==> config.mk <==
export PLATFORM = ihp-sg13g2
export DESIGN_NAME = pipe_stall_ctrl
export DESIGN_NICKNAME = d
export VERILOG_FILES = /design/src/rtl/pipe_ctrl_pkg.sv /design/src/rtl/load_use_detect.sv /design/src/rtl/pipe_stall_ctrl.sv
export SDC_FILE = /design/constraint.sdc
export NUM_CORES = 1
export LEC_CHECK = 0
export ABC_CLOCK_PERIOD_IN_PS = 1550
export BUFFER_PORTS_ARGS = -buffer_cell sg13g2_buf_2
export CAP_MARGIN = 20
export CORE_UTILIZATION = 37
export DETAILED_ROUTE_END_ITERATION = 12
export SYNTH_ARGS = -nofsm -noshare
export SYNTH_HDL_FRONTEND = slang
export SYNTH_SLANG_ARGS = --single-unit
==> constraint.sdc <==
create_clock -name clk -period 1.55 [get_ports clk]
set_clock_uncertainty 0.05 [all_clocks]
set_input_delay 0.2325 -clock clk [delete_from_list [all_inputs] [get_ports clk]]
set_output_delay 0.2325 -clock clk [all_outputs]
set_load 0.02 [all_outputs]
==> src/rtl/pipe_ctrl_pkg.sv <==
// Shared types and defaults for the pipeline stall/flush sequencer.
// Holds the controller FSM encoding and the register-zero constant.
package pipe_ctrl_pkg;

   typedef enum logic [1:0] {
      RUN      = 2'd0,
      MEM_WAIT = 2'd1,
      HALT     = 2'd2
   } ctrl_state_e;

   localparam logic [4:0] REG_ZERO    = 5'd0;
   localparam int         DEF_TIMEOUT = 64;
   localparam int         DEF_CNT_W   = 16;

endpackage

==> src/rtl/load_use_detect.sv <==
// Combinational load-use hazard check between the EX-stage load and the ID-stage sources.
// Kept standalone so forwarding-related checks can reuse the same comparison.
module load_use_detect
   import pipe_ctrl_pkg::*;
(
   input  logic       mem_read,
   input  logic [4:0] ex_rt,
   input  logic [4:0] id_rs,
   input  logic [4:0] id_rt,
   input  logic       id_uses_rt,
   output logic       hit
);

   logic rs_match;
   logic rt_match;

   always_comb begin
      rs_match = (ex_rt == id_rs);
      rt_match = id_uses_rt && (ex_rt == id_rt);
      // Writes to $zero never create a real dependency.
      hit      = mem_read && (ex_rt != REG_ZERO) && (rs_match || rt_match);
   end

endmodule

==> src/rtl/pipe_stall_ctrl.sv <==
// Prioritised stall/flush sequencer for the 5-stage pipeline: halt > memory freeze >
// taken branch > load-use, plus a memory-wait FSM with fatal timeout and saturating perf counters.
module pipe_stall_ctrl
   import pipe_ctrl_pkg::*;
#(
   parameter int TIMEOUT = DEF_TIMEOUT,
   parameter int CNT_W   = DEF_CNT_W
) (
   input  logic             clk,
   input  logic             rst_n,
   input  logic             IDEXMemRead,
   input  logic [4:0]       IDEXRegisterRt,
   input  logic [4:0]       IFIDRegisterRs,
   input  logic [4:0]       IFIDRegisterRt,
   input  logic             IFIDUsesRt,
   input  logic             branch_taken,
   input  logic             dmem_req,
   input  logic             dmem_ready,
   output logic             PCwrite,
   output logic             IFIDwrite,
   output logic             pipe_adv,
   output logic             controlmux,
   output logic             IFIDflush,
   output logic             IDEXflush,
   output logic             mem_timeout,
   output logic [CNT_W-1:0] stall_cycles,
   output logic [CNT_W-1:0] flush_count
);

   localparam int WAIT_W = (TIMEOUT > 1) ? $clog2(TIMEOUT) : 1;
   localparam logic [WAIT_W-1:0] WAIT_LAST = WAIT_W'(TIMEOUT - 1);

   ctrl_state_e       state_q, state_d;
   logic [WAIT_W-1:0] wait_q, wait_d;
   logic [CNT_W-1:0]  stall_q, stall_d;
   logic [CNT_W-1:0]  flush_q, flush_d;

   logic lu;
   logic mf;
   logic stall_inc;
   logic flush_inc;

   load_use_detect u_lud (
      .mem_read   (IDEXMemRead),
      .ex_rt      (IDEXRegisterRt),
      .id_rs      (IFIDRegisterRs),
      .id_rt      (IFIDRegisterRt),
      .id_uses_rt (IFIDUsesRt),
      .hit        (lu)
   );

   // Enable/flush priority mux; reset holds the pipe like HALT does.
   always_comb begin
      PCwrite    = 1'b0;
      IFIDwrite  = 1'b0;
      pipe_adv   = 1'b0;
      controlmux = 1'b1;
      IFIDflush  = 1'b0;
      IDEXflush  = 1'b0;
      stall_inc  = 1'b0;
      flush_inc  = 1'b0;
      mf = ((state_q == MEM_WAIT) || ((state_q == RUN) && dmem_req)) && !dmem_ready;

      if (!rst_n || (state_q == HALT)) begin
         controlmux = 1'b1;
      end else if (mf) begin
         controlmux = 1'b0;
         stall_inc  = 1'b1;
      end else if (branch_taken) begin
         PCwrite    = 1'b1;
         IFIDwrite  = 1'b1;
         pipe_adv   = 1'b1;
         controlmux = 1'b0;
         IFIDflush  = 1'b1;
         IDEXflush  = 1'b1;
         flush_inc  = 1'b1;
      end else if (lu) begin
         pipe_adv   = 1'b1;
         controlmux = 1'b1;
         stall_inc  = 1'b1;
      end else begin
         PCwrite    = 1'b1;
         IFIDwrite  = 1'b1;
         pipe_adv   = 1'b1;
         controlmux = 1'b0;
      end
   end

   always_comb begin
      state_d = state_q;
      wait_d  = wait_q;
      case (state_q)
         RUN: begin
            wait_d = '0;
            if (dmem_req && !dmem_ready) state_d = MEM_WAIT;
         end
         MEM_WAIT: begin
            wait_d = wait_q + WAIT_W'(1);
            if (dmem_ready)              state_d = RUN;
            else if (wait_q == WAIT_LAST) state_d = HALT;
         end
         HALT:    state_d = HALT;
         default: state_d = RUN;
      endcase

      stall_d = stall_q;
      if (stall_inc && (stall_q != '1)) stall_d = stall_q + CNT_W'(1);
      flush_d = flush_q;
      if (flush_inc && (flush_q != '1)) flush_d = flush_q + CNT_W'(1);
   end

   always_ff @(posedge clk or negedge rst_n) begin
      if (!rst_n) begin
         state_q <= RUN;
         wait_q  <= '0;
         stall_q <= '0;
         flush_q <= '0;
      end else begin
         state_q <= state_d;
         wait_q  <= wait_d;
         stall_q <= stall_d;
         flush_q <= flush_d;
      end
   end

   assign mem_timeout  = (state_q == HALT);
   assign stall_cycles = stall_q;
   assign flush_count  = flush_q;

endmodule

==> out/results.txt, run 1 <==
outcome - finished, final reports clean
GRT Util Overall - 0.0538
Die Width - 135 um
pins over their fanout limit - 0
Mapped Avg Cell Area - 18.2 sq um
area growth from synthesis to layout - 21.0%
largest net degree at the start of global routing - 9
Metal2 wire length - 3.83 mm
syn nets - 226
Setup TNS - 0 ps
hold path start - dmem_ready
RSZ-0062 raised after global routing - false
Slew headroom - 0.888
hold slack - 191 ps
worst hold path type - in -> reg
clock transition at the registers of the reported paths - 40 ps
wire length on Metal3 - 3.06 mm
commonest cells after routing, fill and taps aside - 62 x buf_2, 40 x dfrbpq_1, 24 x xnor2_1
layout cell share with drive strength beyond 1 - 0.266
vias in the first global route - 1727
number of placed cells counting well taps - 276
DP Area - 4340 sq um
CTS buffer count - 9
DR WL Metal4 - 19 um
initial DRC count - 81
Final Cycle Share - 0.915
Hold Fails Final Rpt - 0
post-synthesis sequential area ratio - 0.529
Pins Over Slew Limit - 0
n_diodes - 0
Critical Path, Cell by Cell - buf_2 -> nand2b_1 -> nand2_1 -> nor2_1 -> and2_1 -> buf_2
pre-CTS setup slack - 3.99 ps
Post-Syn Area - 3710 sq um
Worst path slowest cell - dfrbpq_1
die area - 18200 sq um
IO Port Bufs - 60
drt total wl - 6.91 mm
initial antenna violation count - 0
hold endpoint - state_q[1]
Post-Synthesis Cells - 204
WHS Path Cells - 4
num rows - 26
Core Area - 9770 sq um
most frequent cell on the critical path - buf_2
area taken by flip-flops and latches - 1960 sq um
max incr delay on CP - 250 ps
CP endpoint kind - primary output
P per Cell Area - 417 nW/um^2
Achievable Freq - 705 MHz
Max Cap Viol - 0
final setup margin - 132 ps
Reg2Reg Depth - 6
Worst EP arrival - 1140 ps
1st-pass router iterations - 4
startpoint types - flop
DR vias/cell - 5.73
Leakage Power - 353 nW
Worst VDD drop - 0.00341 V
grt ovf - 0
CTS tree - done
Finished Core Util - 0.459
die height - 135 um
Initial Util - 0.380
Via Count - 1638
CP startpoint - state_q[1]
global-route wire length before repair - 10.9 mm
post-CTS sizing - 0
CTS root buf - buf_4
top fanout value on the critical path - 8
Fill cells - 579
Worst-Skew Late Latency - 230 ps
wire per inst - 24.2 um
CTS Buffer Depth - 2
reg2reg start - stall_cycles[3]
Final Setup Violations - 0
multi-input logic area - 1660 sq um
Non-Filler Instances - 286
GPL Wtd Cong - 0.592
cell area after layout - 4490 sq um
r2r setup slk - 180 ps
Yosys reg bits - 40
# nets final - 310
clk sinks - 40
post-CTS setup buffer count - 0
H-tree Lvls - 3
hold-fix buffers at CTS - 0
critical path data required time - 1270 ps
yosys warns - 1
crit path time final - 1420 ps
Reg2Reg Capture Point - stall_cycles[10]
DRT antenna net count - 0
num tapcells - 0
commonest non-fill, non-tap cell in the layout - buf_2
Netlist cell types - 26
num ports - 61
overall power - 1.87 mW
Residual DRC - 0
top routing layer used - Metal4
Setup CP Type - reg -> out
Worst Tran Pin Value - 280 ps
dpl hpwl - 5.55 mm
[routing by layer]
layer / GRT usage / vias to the layer above
Metal1: - / 910
Metal3: 0.0849 / 8
Metal4: 0 / 0
Metal2: 0.136 / 720
Metal5: 0 / -
[logic make-up after synthesis]
kind of cell           after synthesis  share of synthesized area
AND/OR/NAND/NOR                     89                      0.232
flip-flops                          40                      0.529
AO/OA/AOI/OAI                       20                     0.0538
multiplexers                         5                     0.0245
buffers and inverters               15                     0.0245
XOR/XNOR                            35                      0.137
[flip-flops by register name (all words and copies together) (netlist names)]
register / cells
wait_q: 6
state_q: 2
flush_count: 16
stall_cycles: 16
[cell usage after synthesis]
| library cell | count | area share |
|---|---|---|
| nor2b_1 | 1 | 0.0024 |
| nand3_1 | 13 | 0.032 |
| a22oi_1 | 3 | 0.0088 |
| mux2_1 | 5 | 0.024 |
| and2_1 | 11 | 0.027 |
| nand4_1 | 15 | 0.044 |
| o21ai_1 | 13 | 0.032 |
| buf_1 | 3 | 0.0059 |
| nand2_1 | 15 | 0.029 |
| nor3_1 | 2 | 0.0049 |
| a221oi_1 | 1 | 0.0039 |
| buf_2 | 1 | 0.0024 |
| and4_1 | 5 | 0.020 |
| a21o_1 | 2 | 0.0069 |
| nor3_2 | 2 | 0.0088 |
| xor2_1 | 11 | 0.043 |
| a21oi_1 | 1 | 0.0024 |
| nand2b_1 | 5 | 0.012 |
| dfrbpq_1 | 40 | 0.53 |
| xnor2_1 | 24 | 0.094 |
| inv_1 | 11 | 0.016 |
| or2_1 | 2 | 0.0049 |
| and3_1 | 1 | 0.0034 |
| nor4_2 | 2 | 0.012 |
| or4_1 | 1 | 0.0039 |
| nor2_1 | 14 | 0.027 |
[worst max-delay path: cells and delay by family, from the launching register on]
| family | cells | cell delay [ps] |
|---|---|---|
| AND/OR/NAND/NOR | 4 | 410 |
| flip-flops | 1 | 250 |
| buffers and inverters | 2 | 250 |
[report_power, final]
part           switching [mW]  internal, mW  total (mW)
clock                   0.219         0.212       0.431
sequential                  0          1.38        1.38
combinational          0.0340        0.0288      0.0628
total                   0.253          1.62        1.87
[how the worst max path moves through the flow]
stage                       endpoint  slack (ps)  cells past startpoint
finish                     IFIDwrite         130                      6
global route                 PCwrite          20                      6
CTS                  flush_count[13]          90                      6
detailed placement  stall_cycles[14]           4                      7
global placement     stall_cycles[3]          60                      8
floorplan             flush_count[5]          70                      6
[layout make-up]
class | count | area share
clock buffer | 9 | 0.0291
inverter | 11 | 0.0133
multi-input combinational | 149 | 0.369
sequential | 40 | 0.437
timing repair buffer | 77 | 0.151
Note: power is estimated with default switching activity, not from simulation.
==> inputs of run 2 (changes only) <==
--- a/config.mk
+++ b/config.mk
@@ -6,10 +6,10 @@
 export NUM_CORES = 1
 export LEC_CHECK = 0
 export ABC_CLOCK_PERIOD_IN_PS = 1550
-export BUFFER_PORTS_ARGS = -buffer_cell sg13g2_buf_2
 export CAP_MARGIN = 20
 export CORE_UTILIZATION = 37
 export DETAILED_ROUTE_END_ITERATION = 12
+export DONT_BUFFER_PORTS = 1
 export SYNTH_ARGS = -nofsm -noshare
 export SYNTH_HDL_FRONTEND = slang
 export SYNTH_SLANG_ARGS = --single-unit
==> run 2 against run 1 <==
Effect of this change:
- sequential share of layout area is 5.1 points higher
- final area fell by 10%
- clock power about the same
- wire length shrank 6.7%
- register-to-register slack got worse by 20 ps
- critical path depth decreased by 1
- worst setup slack improved by 32 ps
- hold slack got worse by 130 ps
- largest power group unchanged
==> out/results.txt, run 2 (synthesis results as in run 1) <==
outcome - finished, final reports clean
H-tree Lvls - 3
DR WL Metal4 - 13 um
Die Width - 135 um
P per Cell Area - 457 nW/um^2
RSZ-0062 raised after global routing - false
global-route wire length before repair - 10.3 mm
cell area after layout - 4020 sq um
Leakage Power - 371 nW
GRT Util Overall - 0.0516
clock transition at the registers of the reported paths - 40 ps
drt total wl - 6.45 mm
critical path data required time - 1610 ps
IO Port Bufs - 0
post-CTS setup buffer count - 0
switch share - 0.126
vias in the first global route - 1595
commonest cells after routing, fill and taps aside - 40 x dfrbpq_1, 29 x buf_1, 24 x xnor2_1
Core Area - 9770 sq um
share of power burned in the clock network - 0.236
DR vias/cell - 6.17
1st-pass router iterations - 4
Achievable Freq - 721 MHz
Initial Util - 0.380
Final Setup Violations - 0
hold-fix buffers at CTS - 0
num ports - 61
Cell Int Power - 1.60 mW
CTS root buf - buf_4
pre-CTS setup slack - 128 ps
DP Area - 3890 sq um
wire per inst - 27.1 um
Psw - 0.230 mW
die height - 135 um
CTS buffer count - 9
Via Count - 1468
initial DRC count - 127
Hold Fails Final Rpt - 0
post-CTS sizing - 0
Worst VDD drop - 0.00331 V
GPL Wtd Cong - 0.596
area growth from synthesis to layout - 8.37%
startpoint types - flop
die area - 18200 sq um
CTS Buffer Depth - 2
CP endpoint kind - flop
Worst EP arrival - 1440 ps
Comb pwr share - 0.013
worst hold path type - in -> async
clk sinks - 40
final setup margin - 164 ps
wire length on Metal3 - 3.02 mm
grt ovf - 0
Worst-Skew Late Latency - 230 ps
DRT antenna net count - 0
dpl hpwl - 5.10 mm
Setup CP Type - reg -> reg
top fanout value on the critical path - 6
Slew headroom - 0.889
n_diodes - 0
r2r setup slk - 160 ps
Residual DRC - 0
initial antenna violation count - 0
Max Cap Viol - 0
Worst Tran Pin Value - 278 ps
Final Cycle Share - 0.894
commonest non-fill, non-tap cell in the layout - dfrbpq_1
top routing layer used - Metal4
largest net degree at the start of global routing - 43
crit path time final - 1390 ps
hold slack - 58.3 ps
Metal2 wire length - 3.41 mm
Setup TNS - 0 ps
num rows - 26
sequential power share - 0.751
layout cell share with drive strength beyond 1 - 0.0546
num tapcells - 0
pins over their fanout limit - 0
CTS tree - done
Pins Over Slew Limit - 0
overall power - 1.83 mW
# nets final - 262
-- run 2: per-layer routing --
metal,up-vias,track usage
Metal1,807,-
Metal2,659,0.128
Metal3,2,0.0831
Metal4,0,0
Metal5,-,0
-- run 2: power by group through the flow --
| stage | Sequential, mW | Clock (mW) | Combinational (mW) |
|---|---|---|---|
| final | 1.38 | 0.433 | 0.0234 |
| after global routing | 1.37 | 0.494 | 0.0260 |
| after CTS | 1.38 | 0.452 | 0.0234 |
| after detailed placement | 1.39 | 0 | 0.0233 |
| after global placement | 1.39 | 0 | 0.0230 |
| after floorplan | 1.39 | 0 | 0.0208 |
-- run 2: metrics by stage --
step	cells	utilization
after global placement	229	0.398
after global routing	238	0.411
after CTS	238	0.411
after detailed placement	229	0.398
final	238	0.411
after floorplan	204	-
-- run 2: cell type report --
cell class,count,area [sq um]
clock buffers,9,131
fillers,619,5750
repair buffers,29,210
inverters,11,59.9
multi-input cells,149,1660
flip-flops and latches,40,1960
-- run 2: path summary, 6_finish.rpt --
check,from,endpoint,cells after the start
min reg2reg,wait_q[2],wait_q[2],1
max,flush_count[2],flush_count[14],5
max reg2reg,flush_count[2],flush_count[14],5
max in group asynchronous,rst_n,flush_count[5],0
min,rst_n,wait_q[2],0
min in group clk,dmem_ready,state_q[1],3
-- run 2: critical path: stages (launching register included) --
cell,delay [ps]
dfrbpq_1,190
and4_1,170
nand4_1,200
nor4_2,260
and4_1,240
mux2_1,160
==> inputs of run 3 (changes only) <==
--- a/config.mk
+++ b/config.mk
@@ -10,6 +10,7 @@
 export CORE_UTILIZATION = 37
 export DETAILED_ROUTE_END_ITERATION = 12
 export DONT_BUFFER_PORTS = 1
+export PLACE_DENSITY = 0.57
 export SYNTH_ARGS = -nofsm -noshare
 export SYNTH_HDL_FRONTEND = slang
 export SYNTH_SLANG_ARGS = --single-unit
==> run 3 against run 2 <==
Effect of this change:
- clock-buffer cell count unchanged
- die area unchanged
- via count increased by 1.9%
- total power increased by 0.68%
- critical endpoint is now flush_count[5]
- critical path type unchanged
- critical path depth increased by 1
- sequential share of layout area decreased by 0.28 points
- worst setup slack improved by 13 ps
- utilization increased by 0.24 points
- maximum frequency increased by 0.91%
- largest power group unchanged
==> out/results.txt, run 3 (synthesis results as in run 1) <==
post-CTS sizing - 0
num tapcells - 0
Pins Over Slew Limit - 0
worst hold path type - in -> async
vias in the first global route - 1629
Finished Core Util - 0.414
startpoint types - flop
CP endpoint kind - flop
DR vias/cell - 6.26
Achievable Freq - 728 MHz
Worst path slowest cell - dfrbpq_1
drt total wl - 6.53 mm
top fanout value on the critical path - 7
hold-fix buffers at CTS - 0
clock transition at the registers of the reported paths - 50 ps
post-CTS setup buffer count - 0
Setup CP Type - reg -> reg
layout cell share with drive strength beyond 1 - 0.0586
Worst-Skew Late Latency - 230 ps
P per Cell Area - 457 nW/um^2
pins over their fanout limit - 0
CTS Buffer Depth - 2
multi-input logic area - 1660 sq um
critical path data required time - 1610 ps
# nets final - 263
die area - 18200 sq um
Worst Tran Pin Value - 292 ps
area growth from synthesis to layout - 9.01%
commonest cells after routing, fill and taps aside - 40 x dfrbpq_1, 29 x buf_1, 24 x xnor2_1
Critical Path, Cell by Cell - inv_1 -> a221oi_1 -> o21ai_1 -> nor3_2 -> nand4_1 -> xnor2_1
top routing layer used - Metal4
GRT Util Overall - 0.0528
RSZ-0062 raised after global routing - false
Die Width - 135 um
commonest non-fill, non-tap cell in the layout - dfrbpq_1
Max Cap Viol - 0
Fill cells - 611
clk sinks - 40
grt ovf - 0
WP depth - 6
r2r setup slk - 180 ps
Final Setup Violations - 0
Reg2Reg Capture Point - flush_count[5]
GPL Wtd Cong - 0.605
DRT antenna net count - 0
CTS tree - done
n_diodes - 0
Leakage Power - 372 nW
IO Port Bufs - 0
initial antenna violation count - 0
Hold Fails Final Rpt - 0
wire per inst - 27.3 um
Worst EP arrival - 1430 ps
cell area after layout - 4040 sq um
CTS buffer count - 9
Via Count - 1496
global-route wire length before repair - 10.6 mm
1st-pass router iterations - 4
Core Area - 9770 sq um
Final Cycle Share - 0.886
Worst setup endpoint - flush_count[5]
Metal2 wire length - 3.43 mm
Worst VDD drop - 0.00317 V
Setup TNS - 0 ps
die height - 135 um
Residual DRC - 0
crit path time final - 1370 ps
CP startpoint - state_q[0]
Reg2Reg Depth - 6
H-tree Lvls - 3
wire length on Metal3 - 3.07 mm
max incr delay on CP - 250 ps
initial DRC count - 75
reg2reg start - state_q[0]
Slew headroom - 0.884
DP Area - 3910 sq um
num ports - 61
overall power - 1.85 mW
largest net degree at the start of global routing - 43
Worst Path Buf+Inv - 1
area taken by flip-flops and latches - 1960 sq um
outcome - finished, final reports clean
CTS root buf - buf_4
DR WL Metal4 - 29 um
Initial Util - 0.380
dpl hpwl - 5.14 mm
num rows - 26
CP delay by family, top - compound AO/OA/AOI/OAI gates
-- run 3: changes by cell type in the layout (fill, tap and decap cells not counted) --
cell | before | now
buf_8 | 0 | 1
-- run 3: worst reg2reg max path, stage by stage (launching register included) --
cell and delay (ps):
dfrbpq_1 250, inv_1 110, a221oi_1 240, o21ai_1 130, nor3_2 170, nand4_1 180
xnor2_1 120
-- run 3: metal layers --
layer | GRT usage | vias up
Metal2 | 0.129 | 680
Metal3 | 0.0869 | 8
Metal1 | - | 808
Metal5 | 0 | -
Metal4 | 0 | 0
-- run 3: cell type report --
cell class                      instances  share of cell area
Multi-Input combinational cell        149               0.410
Clock buffer                            9              0.0323
Sequential cell                        40               0.485
Inverter                               11              0.0148
Timing Repair Buffer                   30              0.0579
-- run 3: report_power, final --
| group | internal [mW] | switching (mW) | total, mW |
|---|---|---|---|
| Sequential | 1.38 | 0 | 1.38 |
| Clock | 0.213 | 0.232 | 0.445 |
| Combinational | 0.0134 | 0.0104 | 0.0238 |
-- run 3: metrics by stage --
stage,hold WS [ps],std cells,setup slack [ps]
5_1_grt,37.9,239,32.0
2_1_floorplan,222,204,73.3
6_report,55.7,239,177
4_1_cts,52.1,239,140
3_5_place_dp,243,230,140
3_3_place_gp,241,230,143
-- run 3: worst min path at each step --
stage / endpoint / slack, ps / cells after the start
after floorplan: wait_q[2] / 220 / 1
after global placement: wait_q[2] / 240 / 1
after detailed placement: wait_q[2] / 240 / 1
after CTS: stall_cycles[8] / 50 / 0
after global routing: stall_cycles[8] / 40 / 0
final: wait_q[3] / 60 / 0
